`src/rtl/adder_axi_sequencer.sv`:
```
// rtl/adder_axi_sequencer.sv - AXI-Lite master sequencing the adder slave for two round-robin requesters
//
// Purpose:
//   Grants one of two requesters at a time (round robin, req0 first after reset).
//   It writes operand a to BASE+0x0 and operand b to BASE+0x4, then reads sum
//   from BASE+0x8 and carry from BASE+0xC. The result goes back on a shared
//   response port, tagged with the id of the requester.
//
// Ports:
//   m1_axi_aclk, m1_axi_areset        clock, asynchronous active-high reset
//   reqN_valid/ready, reqN_a/b        requester operand handshake (N = 0, 1)
//   rsp_valid/ready, rsp_id/sum/carry/err
//                                     tagged result handshake
//   m1_axi_aw*/w*/b*                  AXI-Lite write address, data and response channels
//   m1_axi_ar*/r*                     AXI-Lite read address and data channels
//
// Configuration:
//   SEQ_TIMEOUT_EN   when defined, a watchdog ends any slave wait after
//                    TIMEOUT_CYCLES cycles. The response then carries rsp_err = 1.

module adder_axi_sequencer #(
    parameter int DATA_WIDTH     = 32,
    parameter int ADDR_WIDTH     = 8,
    parameter int BASE_ADDR      = 0,
    parameter int TIMEOUT_CYCLES = 255
) (
    input  logic                      m1_axi_aclk,
    input  logic                      m1_axi_areset,
    input  logic                      req0_valid,
    output logic                      req0_ready,
    input  logic [DATA_WIDTH-1:0]     req0_a,
    input  logic [DATA_WIDTH-1:0]     req0_b,
    input  logic                      req1_valid,
    output logic                      req1_ready,
    input  logic [DATA_WIDTH-1:0]     req1_a,
    input  logic [DATA_WIDTH-1:0]     req1_b,
    output logic                      rsp_valid,
    input  logic                      rsp_ready,
    output logic                      rsp_id,
    output logic [DATA_WIDTH-1:0]     rsp_sum,
    output logic [DATA_WIDTH-1:0]     rsp_carry,
    output logic                      rsp_err,
    output logic [ADDR_WIDTH-1:0]     m1_axi_awaddr,
    output logic                      m1_axi_awvalid,
    input  logic                      m1_axi_awready,
    output logic [DATA_WIDTH-1:0]     m1_axi_wdata,
    output logic [DATA_WIDTH/8-1:0]   m1_axi_wstrb,
    output logic                      m1_axi_wvalid,
    input  logic                      m1_axi_wready,
    input  logic                      m1_axi_bresp,
    input  logic                      m1_axi_bvalid,
    output logic                      m1_axi_bready,
    output logic [ADDR_WIDTH-1:0]     m1_axi_araddr,
    output logic                      m1_axi_arvalid,
    input  logic                      m1_axi_arready,
    input  logic [DATA_WIDTH-1:0]     m1_axi_rdata,
    input  logic                      m1_axi_rresp,
    input  logic                      m1_axi_rvalid,
    output logic                      m1_axi_rready
);

    // Register addresses wrap within ADDR_WIDTH.
    localparam logic [ADDR_WIDTH-1:0] ADDR_A     = ADDR_WIDTH'(BASE_ADDR);
    localparam logic [ADDR_WIDTH-1:0] ADDR_B     = ADDR_WIDTH'(BASE_ADDR + 4);
    localparam logic [ADDR_WIDTH-1:0] ADDR_SUM   = ADDR_WIDTH'(BASE_ADDR + 8);
    localparam logic [ADDR_WIDTH-1:0] ADDR_CARRY = ADDR_WIDTH'(BASE_ADDR + 12);

    typedef enum logic [3:0] {
        IDLE, WA, BA, WB, BB, ARS, RS, ARC, RC, RESP
    } state_t;

    state_t                state;
    state_t                state_next;

    logic                  last_grant;
    logic [DATA_WIDTH-1:0] cur_a;
    logic [DATA_WIDTH-1:0] cur_b;
    // Records address/data handshakes already done in WA/WB, because the slave may accept them in different cycles.
    logic                  aw_done;
    logic                  w_done;

    logic                  grant_en;
    logic                  grant_id;
    logic                  aw_hs;
    logic                  w_hs;
    logic                  err_event;
    logic                  clr_result;
    logic                  cap_sum;
    logic                  cap_carry;
    logic                  timeout_hit;

    assign m1_axi_wstrb = '1;

`ifdef SEQ_TIMEOUT_EN
    localparam int CNT_W = $clog2(TIMEOUT_CYCLES + 1);

    logic [CNT_W-1:0] wd_cnt;

    // Fires in the last allowed cycle. A stuck valid is then high for exactly TIMEOUT_CYCLES cycles.
    assign timeout_hit = (wd_cnt == CNT_W'(TIMEOUT_CYCLES - 1));

    always_ff @(posedge m1_axi_aclk or posedge m1_axi_areset) begin
        if (m1_axi_areset) begin
            wd_cnt <= '0;
        end else if (state_next != state || state == IDLE || state == RESP) begin
            wd_cnt <= '0;
        end else begin
            wd_cnt <= wd_cnt + 1'b1;
        end
    end
`else
    assign timeout_hit = 1'b0;
`endif

    always_ff @(posedge m1_axi_aclk or posedge m1_axi_areset) begin
        if (m1_axi_areset) begin
            state <= IDLE;
        end else begin
            state <= state_next;
        end
    end

    always_comb begin
        state_next     = state;
        grant_en       = 1'b0;
        grant_id       = 1'b0;
        aw_hs          = 1'b0;
        w_hs           = 1'b0;
        err_event      = 1'b0;
        clr_result     = 1'b0;
        cap_sum        = 1'b0;
        cap_carry      = 1'b0;
        req0_ready     = 1'b0;
        req1_ready     = 1'b0;
        rsp_valid      = 1'b0;
        m1_axi_awaddr  = '0;
        m1_axi_awvalid = 1'b0;
        m1_axi_wdata   = '0;
        m1_axi_wvalid  = 1'b0;
        m1_axi_bready  = 1'b0;
        m1_axi_araddr  = '0;
        m1_axi_arvalid = 1'b0;
        m1_axi_rready  = 1'b0;

        case (state)
            IDLE: begin
                // No grant during reset. State already holds IDLE while reset is high, so the requester handshake is gated here.
                if (!m1_axi_areset && (req0_valid || req1_valid)) begin
                    grant_en   = 1'b1;
                    grant_id   = (req0_valid && req1_valid) ? ~last_grant : req1_valid;
                    req0_ready = ~grant_id;
                    req1_ready = grant_id;
                    state_next = WA;
                end
            end
            WA, WB: begin
                m1_axi_awvalid = ~aw_done;
                m1_axi_wvalid  = ~w_done;
                m1_axi_awaddr  = (state == WA) ? ADDR_A : ADDR_B;
                m1_axi_wdata   = (state == WA) ? cur_a : cur_b;
                aw_hs          = m1_axi_awvalid & m1_axi_awready;
                w_hs           = m1_axi_wvalid & m1_axi_wready;
                if ((aw_done || aw_hs) && (w_done || w_hs)) begin
                    state_next = (state == WA) ? BA : BB;
                end
            end
            BA, BB: begin
                m1_axi_bready = 1'b1;
                if (m1_axi_bvalid) begin
                    if (m1_axi_bresp) begin
                        err_event  = 1'b1;
                        state_next = RESP;
                    end else begin
                        state_next = (state == BA) ? WB : ARS;
                    end
                end
            end
            ARS, ARC: begin
                m1_axi_arvalid = 1'b1;
                m1_axi_araddr  = (state == ARS) ? ADDR_SUM : ADDR_CARRY;
                if (m1_axi_arready) begin
                    state_next = (state == ARS) ? RS : RC;
                end
            end
            RS, RC: begin
                m1_axi_rready = 1'b1;
                if (m1_axi_rvalid) begin
                    if (m1_axi_rresp) begin
                        err_event  = 1'b1;
                        state_next = RESP;
                    end else begin
                        cap_sum    = (state == RS);
                        cap_carry  = (state == RC);
                        state_next = (state == RS) ? ARC : RESP;
                    end
                end
            end
            RESP: begin
                rsp_valid = 1'b1;
                if (rsp_ready) begin
                    state_next = IDLE;
                end
            end
            default: begin
                state_next = IDLE;
            end
        endcase

        // The watchdog only ends a wait with no progress. A handshake in the same cycle wins, so no accepted transfer is orphaned.
        if (timeout_hit && state_next == state && state != IDLE && state != RESP) begin
            state_next = RESP;
            err_event  = 1'b1;
            clr_result = 1'b1;
        end
    end

    always_ff @(posedge m1_axi_aclk or posedge m1_axi_areset) begin
        if (m1_axi_areset) begin
            last_grant <= 1'b1;
            cur_a      <= '0;
            cur_b      <= '0;
            aw_done    <= 1'b0;
            w_done     <= 1'b0;
            rsp_id     <= 1'b0;
            rsp_sum    <= '0;
            rsp_carry  <= '0;
            rsp_err    <= 1'b0;
        end else begin
            if (grant_en) begin
                last_grant <= grant_id;
                rsp_id     <= grant_id;
                cur_a      <= grant_id ? req1_a : req0_a;
                cur_b      <= grant_id ? req1_b : req0_b;
                rsp_sum    <= '0;
                rsp_carry  <= '0;
                rsp_err    <= 1'b0;
            end

            if (state_next != state) begin
                aw_done <= 1'b0;
                w_done  <= 1'b0;
            end else begin
                if (aw_hs) begin
                    aw_done <= 1'b1;
                end
                if (w_hs) begin
                    w_done <= 1'b1;
                end
            end

            if (cap_sum) begin
                rsp_sum <= m1_axi_rdata;
            end
            if (cap_carry) begin
                rsp_carry <= m1_axi_rdata;
            end
            if (err_event) begin
                rsp_err <= 1'b1;
            end
            if (clr_result) begin
                rsp_sum   <= '0;
                rsp_carry <= '0;
            end
        end
    end

endmodule

```
`config.mk`:
```
export PLATFORM = asap7
export DESIGN_NAME = adder_axi_sequencer
export DESIGN_NICKNAME = d
export VERILOG_FILES = /design/src/rtl/adder_axi_sequencer.sv
export SDC_FILE = /design/constraint.sdc
export NUM_CORES = 1
export LEC_CHECK = 0
export ABC_AREA = 0
export BUFFER_PORTS_ARGS = -buffer_cell BUFx4_ASAP7_75t_R
export CAP_MARGIN = 25
export CORE_ASPECT_RATIO = 1.4
export CORE_MARGIN = 2
export CORE_UTILIZATION = 55
export CORNER = WC
export CTS_CLUSTER_SIZE = 40
export DETAILED_ROUTE_END_ITERATION = 7
export GPL_ROUTABILITY_DRIVEN = 0
export PLACE_DENSITY = 0.86
export SLEW_MARGIN = 20
export SYNTH_ARGS = -nofsm -noshare
export SYNTH_HDL_FRONTEND = slang
export SYNTH_SLANG_ARGS = --single-unit
```
`constraint.sdc`:
```
# times in ps, capacitances in fF
create_clock -name m1_axi_aclk -period 2830 [get_ports m1_axi_aclk]
set_clock_uncertainty 15 [all_clocks]
set_input_delay 141.5 -clock m1_axi_aclk [delete_from_list [all_inputs] [get_ports m1_axi_aclk]]
set_output_delay 141.5 -clock m1_axi_aclk [all_outputs]
set_load 10 [all_outputs]
```
Word level (Yosys, flattened, before mapping)

Cells that the tools add are included.

Bits in registers: 137
Input port bits: 172
Output and inout bits: 126
Logic and storage cells: 99

Eq/ne operators: 10
Multiplexer cells: 56
Bitwise operators: 6
Reduce and logical (&&, ||, !) cells: 17

Operator list:

| cell                                                            | number |
|---|---|
| 32-bit two-way mux                                              | 7 |
| 4-bit two-way mux                                               | 11 |
| 1-bit two-way mux                                               | 31 |
| 4-bit case mux with 6 select lines                              | 1 |
| 4-bit by 3-bit == test with 1-bit output, second input constant | 4 |
| 3-bit two-way mux                                               | 5 |
| 2-bit nonzero test                                              | 5 |
| 4-bit by 2-bit == test with 1-bit output, second input constant | 2 |
| 4-bit == test, second input constant                            | 2 |
| 2-bit OR reduction                                              | 4 |
| 4-bit by 1-bit == test with 1-bit output, second input constant | 1 |
| 4-bit zero test                                                 | 1 |
| 4-bit inequality test                                           | 1 |
| 1-bit inverter                                                  | 4 |
| 1-bit logical AND                                               | 3 |
| 1-bit logical OR                                                | 3 |
| 1-bit bitwise AND                                               | 2 |
| 1-bit case mux with 2 select lines                              | 1 |
| 1-bit zero test                                                 | 1 |

Longest topological paths before layout

Gate-level depths: netlist of the first run.

Depth in word-level cells: 8
Gate-level depth with buffers: 9
Gate-level depth less buffers: 6

Least setup slack after synthesis of the first run

No wires, ideal clock.

Path kind: input -> output
Start point: in m1_axi_areset
End point: out req1_ready
Arrival: 1,169.9 ps
Data required time: 2,673.5 ps
Setup slack: 1,503.6 ps
Stages: 5
Buffers on the path: 2
Path through: INVx1 AND3x2 AND2x2 BUFx3 BUFx6f

Word-level cells in the longest chain between the ends: 4

Ends and longest elaborated chain:

| what                      | line | text |
|---|---|---|
| from (decl)               | 28   | `input logic m1_axi_areset,` |
| 1-bit zero test (no line) | n/a  |  |
| 1-bit logical AND         | 148  | `if (!m1_axi_areset && (req0_valid \|\| req1_valid)) begin` |
| 1-bit two-way mux         | 148  |  |
| 1-bit two-way mux         | 145  | `case (state)` |
| to (decl)                 | 34   | `output logic req1_ready,` |

No other way between the ends.

Final worst setup path of the first run

Start point: reg state[3]
End point: out req0_ready

Word-level cells in the longest chain between the ends: 2

Ends and longest elaborated chain:

| what                   | line | text |
|---|---|---|
| from (decl)            | 72   | `state_t state;` |
| from (signal assigned) | 119  | `state <= state_next;` |
| 4-bit zero test        | 145  |  |
| 1-bit two-way mux      | 145  |  |
| to (decl)              | 30   | `output logic req0_ready,` |

No other way between the ends.

==> results of run 1 <==
==> logic make-up after synthesis <==
group,after synthesis,synth area share [%]
AO/OA/AOI/OAI,183,26.23
XOR/XNOR,2,0.3529
buffers and inverters,246,14.39
flip-flops,137,52.37
other,2,0.08822
AND/OR/NAND/NOR,70,6.558
==> synth_stat cells (all sizes together) <==
library cell / number
AO22: 65
AO21: 5
XNOR2: 1
NAND3: 1
AND2: 9
OAI21: 1
XOR2: 1
OA211: 35
DFFASRHQN: 137
AO221: 2
OR4: 1
INV: 145
TIELO: 1
OA33: 1
AOI21: 2
AND5: 2
AO32: 3
OR2: 1
OA21: 3
NOR2: 7
OR3: 3
AND4: 4
OAI22: 1
AND3: 6
TIEHI: 1
BUF: 101
AO222: 65
NAND2: 36
==> per-stage QoR <==
step           worst slack, ps  hold WS (ps)  area, um^2
6_report                  1958         41.14       137.9
5_1_grt                   1934         36.41       137.9
4_1_cts                   1959         41.60       137.9
3_5_place_dp              2092         72.93       131.3
3_3_place_gp              2097         71.86       130.7
2_1_floorplan             1504         67.00       105.8
==> flip-flops by register name (all words and copies together) (netlist names) <==
signal / flops
aw_done: 1
cur_a: 32
cur_b: 32
last_grant: 1
rsp_carry: 32
rsp_err: 1
rsp_id: 1
rsp_sum: 32
state: 4
w_done: 1
==> power groups by stage <==
| stage | logic (mW) | clock network, mW | registers, mW |
|---|---|---|---|
| floorplan | 0.101 | 0 | 0.0611 |
| global placement | 0.117 | 0 | 0.0627 |
| detailed placement | 0.119 | 0 | 0.0629 |
| CTS | 0.119 | 0.0458 | 0.0621 |
| global route | 0.123 | 0.0473 | 0.0628 |
| finish | 0.119 | 0.0456 | 0.0621 |
==> critical path, cell delays in order, from the launching register on <==
cell and delay (ps):
DFFASRHQNx1 169, OA211x2 111, NAND3x2 82, NOR2x1 43, BUFx5 85, BUFx4 90
==> final cells by class <==
class                           count  area (um^2)  share of cell area, %
Clock buffer                       19        3.776                  2.739
Clock inverter                     13        2.756                  1.999
Inverter                          145        6.415                  4.653
Multi-Input combinational cell    255        32.86                  23.84
Sequential cell                   137        51.93                  37.67
Tap cell                          116        3.383                  2.453
Tie cell                          154        6.736                  4.886
Timing Repair Buffer              295        30.01                  21.76
==> metal layers <==
metal | wire length, um | vias up | GRT usage [%]
M1 | - | 2773 | -
M2 | 755 | 4077 | 19.44
M3 | 1207 | 678 | 19.93
M4 | 494 | 173 | 7.789
M5 | 250 | 0 | 5.826
M6 | 0 | 0 | 0
M7 | 0 | - | 0
==> worst max-delay path by stage <==
stage / startpoint / to / slack, ps / cells past startpoint
after floorplan: m1_axi_areset / req1_ready / 1504 / 5
after global placement: state[3]$_DFF_PP0_ / req0_ready / 2097 / 5
after detailed placement: state[3]$_DFF_PP0_ / req0_ready / 2092 / 5
after CTS: state[3]$_DFF_PP0_ / req0_ready / 1959 / 5
after global routing: state[3]$_DFF_PP0_ / req0_ready / 1934 / 5
final: state[3]$_DFF_PP0_ / req0_ready / 1958 / 5
==> impl_metrics.toml, run 1 <==
[grt]
gr-usage-all-layers_pct = 10.63
grt_pass1_wl_um = 4057
grt-ovfl-total = 0
grt_max_degree = 69
grt_pass1_vias = 7271

[clock_network]
cts_resized = 0
cts_buffer_depth = 2
hold_buffers = 0
cts_buffers = 17
cts-root-buf = "BUFx4"
tritoncts = "built"
clk_latency_ps = 123
postCtsSetupRepairBufs = 0
clk_transition_reported_paths_ps = 24
cts.sinks = 137
htreeDepth = 4

[routing]
vias = 7701
postRouteAntennaNets = 0
drc = 0
wl_um = 2707
routedWlPerCell_um = 2.387
drt_iter0_drc = 211
viasPerCell = 6.791
drt-pass1-iter-count = 4

[finish]
final_layout_size_suffix_gt1_share_pct = 44.01
diodes = 0
fin_util_pct = 78.01
syn_to_final_growth_pct = 39.04
layout.cells.non_filler = 1134
layout_common_cells = "BUFx4 (281), INVx1 (142), TIEHIx1 (141), DFFASRHQNx1 (137)"
layout_commonest_cell = "BUFx4"
nNetsFinal = 1177
nFillCells = 840

[sta]
grt_setup_unrepaired = "false"
hold_viol_final = 0
fin_crit_sh_pct = 30.83
report.final.slew_viol_count = 0
finalSetupViolations = 0
timing.fmax_mhz = 1146
fin_tns_setup_ps = 0
slew_headroom_pct = 27.71
finalCriticalPeriod_ps = 872.5
worst_pin_slew_ps = 231.3

[worst_setup_path]
cp-end-kind = "primary output"
cp.arrival_ps = 716
crit_path_max_fanout = 67
cp.required_ps = 2674
r2r_cells = 10
timing.rr.end = "rsp_carry[12]$_DFFE_PP0P_"
criticalPathCategory = "flop to primary output"
cp-start-kind = "flop"
r2r_slack_ps = 2114
rr_startpoint = "state[1]$_DFF_PP0_"

[floorplanning]
die_x_um = 15.35
ios = 298
start_util_pct = 56.10
dieArea_um2 = 305.2
die_h_um = 19.89
row_count = 58
core_um2 = 176.7

[power]
switchingPower_mw = 0.09653
p_total_mw = 0.2266
p_per_area_nw_per_um2 = 1644
max-vdd-ir-drop_mv = 0.9983
p_int_mw = 0.1285
power_frac_comb_pct = 52.5
power.leakage_nw = 1556
pwr-share-clk_pct = 20.1
switching_share_pct = 42.59
p_seq_share_pct = 27.4

[synth]
ys_warn_count = 1
synth_area_leaders = "DFFASRHQNx1 (52%), AO222x2 (11%), AO22x1 (8.6%), INVx1 (6.4%), BUFx2 (6.2%)"
synth_cells = 640
yosysTopAreaCell = "DFFASRHQNx1"
ys_ff_latch = 137
synth_area_per_cell_um2 = 0.1549
synth.distinct_cells = 34
synth_top_area_share_pct = 52.37
ys_seq_area_share_pct = 52.37
synth_area_um2 = 99.16

[place]
place.detailed.hpwl_um = 2159
placed_cells = 1102
numPortBuffers = 280

[status]
status = "finished, final reports clean"

[run]
drv_cap = 0

[min_path]
hold_class = "input pin to async pin"
Note: power is estimated with default switching activity, not from simulation.
==> run 2: changes to the inputs <==
- CORE_UTILIZATION: 55 -> 46
- PLACE_DENSITY: 0.86 -> 0.77
- clock period: 2830 -> 760 ps (I/O delays scaled with it)
==> run 2 against run 1 <==
Global-route usage rose by 0.25 points; wire length up 35%; utilization grew 1.9 points; flip-flop and latch count stayed put; critical path depth stayed put; sequential power rose to 3.8 times the previous value; combinational power grew to 4.5 times the previous value; register-to-register slack worse by 2000 ps; power rose to 4.1 times the previous value; first-iteration DRC count up 19%; die area increased by 15%; critical path type unchanged; critical endpoint is now m1_axi_wdata[22].
==> impl_metrics.toml, run 2 (synthesized netlist as in run 1, its figures left out) <==
[sta]
fin_crit_sh_pct = 87.88
hold_viol_final = 0
finalSetupViolations = 0
fin_tns_setup_ps = 0
timing.fmax_mhz = 1497
grt_setup_unrepaired = "false"
slew_headroom_pct = 32.70
report.final.slew_viol_count = 0
worst_pin_slew_ps = 215.4
finalCriticalPeriod_ps = 667.9

[finish]
syn_to_final_growth_pct = 68.74
fin_util_pct = 79.89
diodes = 0
nFillCells = 799
layout_common_cells = "BUFx2 (422), BUFx4 (281), INVx1 (142), TIEHIx1 (141), DFFASRHQNx1 (137)"
layout_commonest_cell = "BUFx2"
final_layout_size_suffix_gt1_share_pct = 60.17
nNetsFinal = 1590

[routing]
drt-pass1-iter-count = 4
viasPerCell = 6.568
postRouteAntennaNets = 0
routedWlPerCell_um = 2.342
drc = 0
vias = 10226
wl_um = 3646
drt_iter0_drc = 251

[place]
numPortBuffers = 280
place.detailed.hpwl_um = 2177

[clock_network]
hold_buffers = 229
cts_buffers = 17
tritoncts = "built"
clk_transition_reported_paths_ps = 23
cts_buffer_depth = 2
cts_resized = 0
cts.sinks = 137
clk_latency_ps = 124
cts-root-buf = "BUFx4"
postCtsSetupRepairBufs = 0
htreeDepth = 4

[power]
p_per_area_nw_per_um2 = 5571
p_seq_share_pct = 25.0
p_int_mw = 0.5457
switching_share_pct = 41.25
power_frac_comb_pct = 57.2
switchingPower_mw = 0.3845
max-vdd-ir-drop_mv = 2.915
pwr-share-clk_pct = 17.8
power.leakage_nw = 2021

[floorplanning]
core_um2 = 209.4
dieArea_um2 = 350.7
row_count = 63
ios = 298
die_x_um = 16.41
start_util_pct = 47.35
die_h_um = 21.37

[worst_setup_path]
cp-end-kind = "primary output"
cp.arrival_ps = 615
cp-start-kind = "flop"
criticalPathCategory = "flop to primary output"
crit_path_max_fanout = 37
cp.required_ps = 707

[grt]
grt_max_degree = 68
grt_pass1_vias = 8540
grt-ovfl-total = 0
grt_pass1_wl_um = 4773
gr-usage-all-layers_pct = 10.87

[min_path]
hold_class = "input pin to async pin"

[run]
drv_cap = 0

[status]
status = "finished, final reports clean"
==> run 2: changes by cell type in the layout (fill, tap and decap cells not counted), moves of 2 or more <==
cell,previous run,this run
BUFx2,8,422
CKINVDCx5p33,4,0
BUFx8,0,3
INVx3,0,3
BUFx3,1,3
BUFx4f,2,0
CKINVDCx6p67,2,0
==> run 2: power by group through the flow <==
stage | registers (mW) | logic (mW) | clock network (mW)
6_report | 0.233 | 0.533 | 0.166
5_1_grt | 0.235 | 0.548 | 0.172
4_1_cts | 0.230 | 0.480 | 0.166
3_5_place_dp | 0.233 | 0.439 | 0
3_3_place_gp | 0.232 | 0.437 | 0
2_1_floorplan | 0.226 | 0.373 | 0
==> run 2: worst max-delay path, cell delays in order (launching register included) <==
cell	delay [ps]
DFFASRHQNx1	137
BUFx2	69
AND3x1	34
BUFx2	84
OA211x2	96
BUFx4	59
==> run 2: per-stage QoR <==
step / power (mW) / worst slack, ps / hold slack [ps] / std cells / cell area [um^2]
4_1_cts: 0.8764 / 97.13 / -52.04 / 1372 / 153.2
6_report: 0.9322 / 92.14 / 1.265 / 1557 / 167.3
3_3_place_gp: 0.6694 / 205.8 / 70.30 / 1111 / 131.3
5_1_grt: 0.9553 / 70.38 / -1.602 / 1557 / 167.3
2_1_floorplan: 0.5993 / 23.80 / 34.67 / 792 / 105.8
3_5_place_dp: 0.6722 / 202.4 / 72.41 / 1111 / 131.3
==> run 2: area by class of cell <==
cell class	instances	area, um^2	area share (%)
timing repair buffer	708	60.51	36.16
sequential	137	51.93	31.04
multi-input combinational	255	32.86	19.64
tie	154	6.736	4.026
inverter	145	6.444	3.852
clock buffer	24	4.447	2.658
tap	126	3.674	2.196
clock inverter	8	0.7144	0.4270
==> run 2: path summary, 6_finish.rpt <==
path | from | to | slack, ps | depth (start not counted)
worst max-delay path | state[3]$_DFF_PP0_ | m1_axi_wdata[22] | 92 | 5
worst min-delay path | m1_axi_areset | rsp_sum[11]$_DFFE_PP0P_ | 1 | 4
worst max register to register | state[2]$_DFF_PP0_ | cur_a[11]$_DFFE_PP0P_ | 154 | 6
worst min register to register | last_grant$_DFFE_PP1P_ | last_grant$_DFFE_PP1P_ | 72 | 1
max in group asynchronous | m1_axi_areset | cur_a[5]$_DFFE_PP0P_ | 506 | 5
min in group m1_axi_aclk | req1_b[20] | cur_b[20]$_DFFE_PP0P_ | 7 | 4
==> run 2: layer usage <==
| metal | global-route usage, % | wire, um | vias up |
|---|---|---|---|
| M1 | - | - | 3599 |
| M2 | 20.60 | 1010 | 5343 |
| M3 | 21.58 | 1870 | 1097 |
| M4 | 5.912 | 564 | 185 |
| M5 | 5.451 | 200 | 2 |
| M6 | 0 | 0 | 0 |
| M7 | 0 | 0 | - |
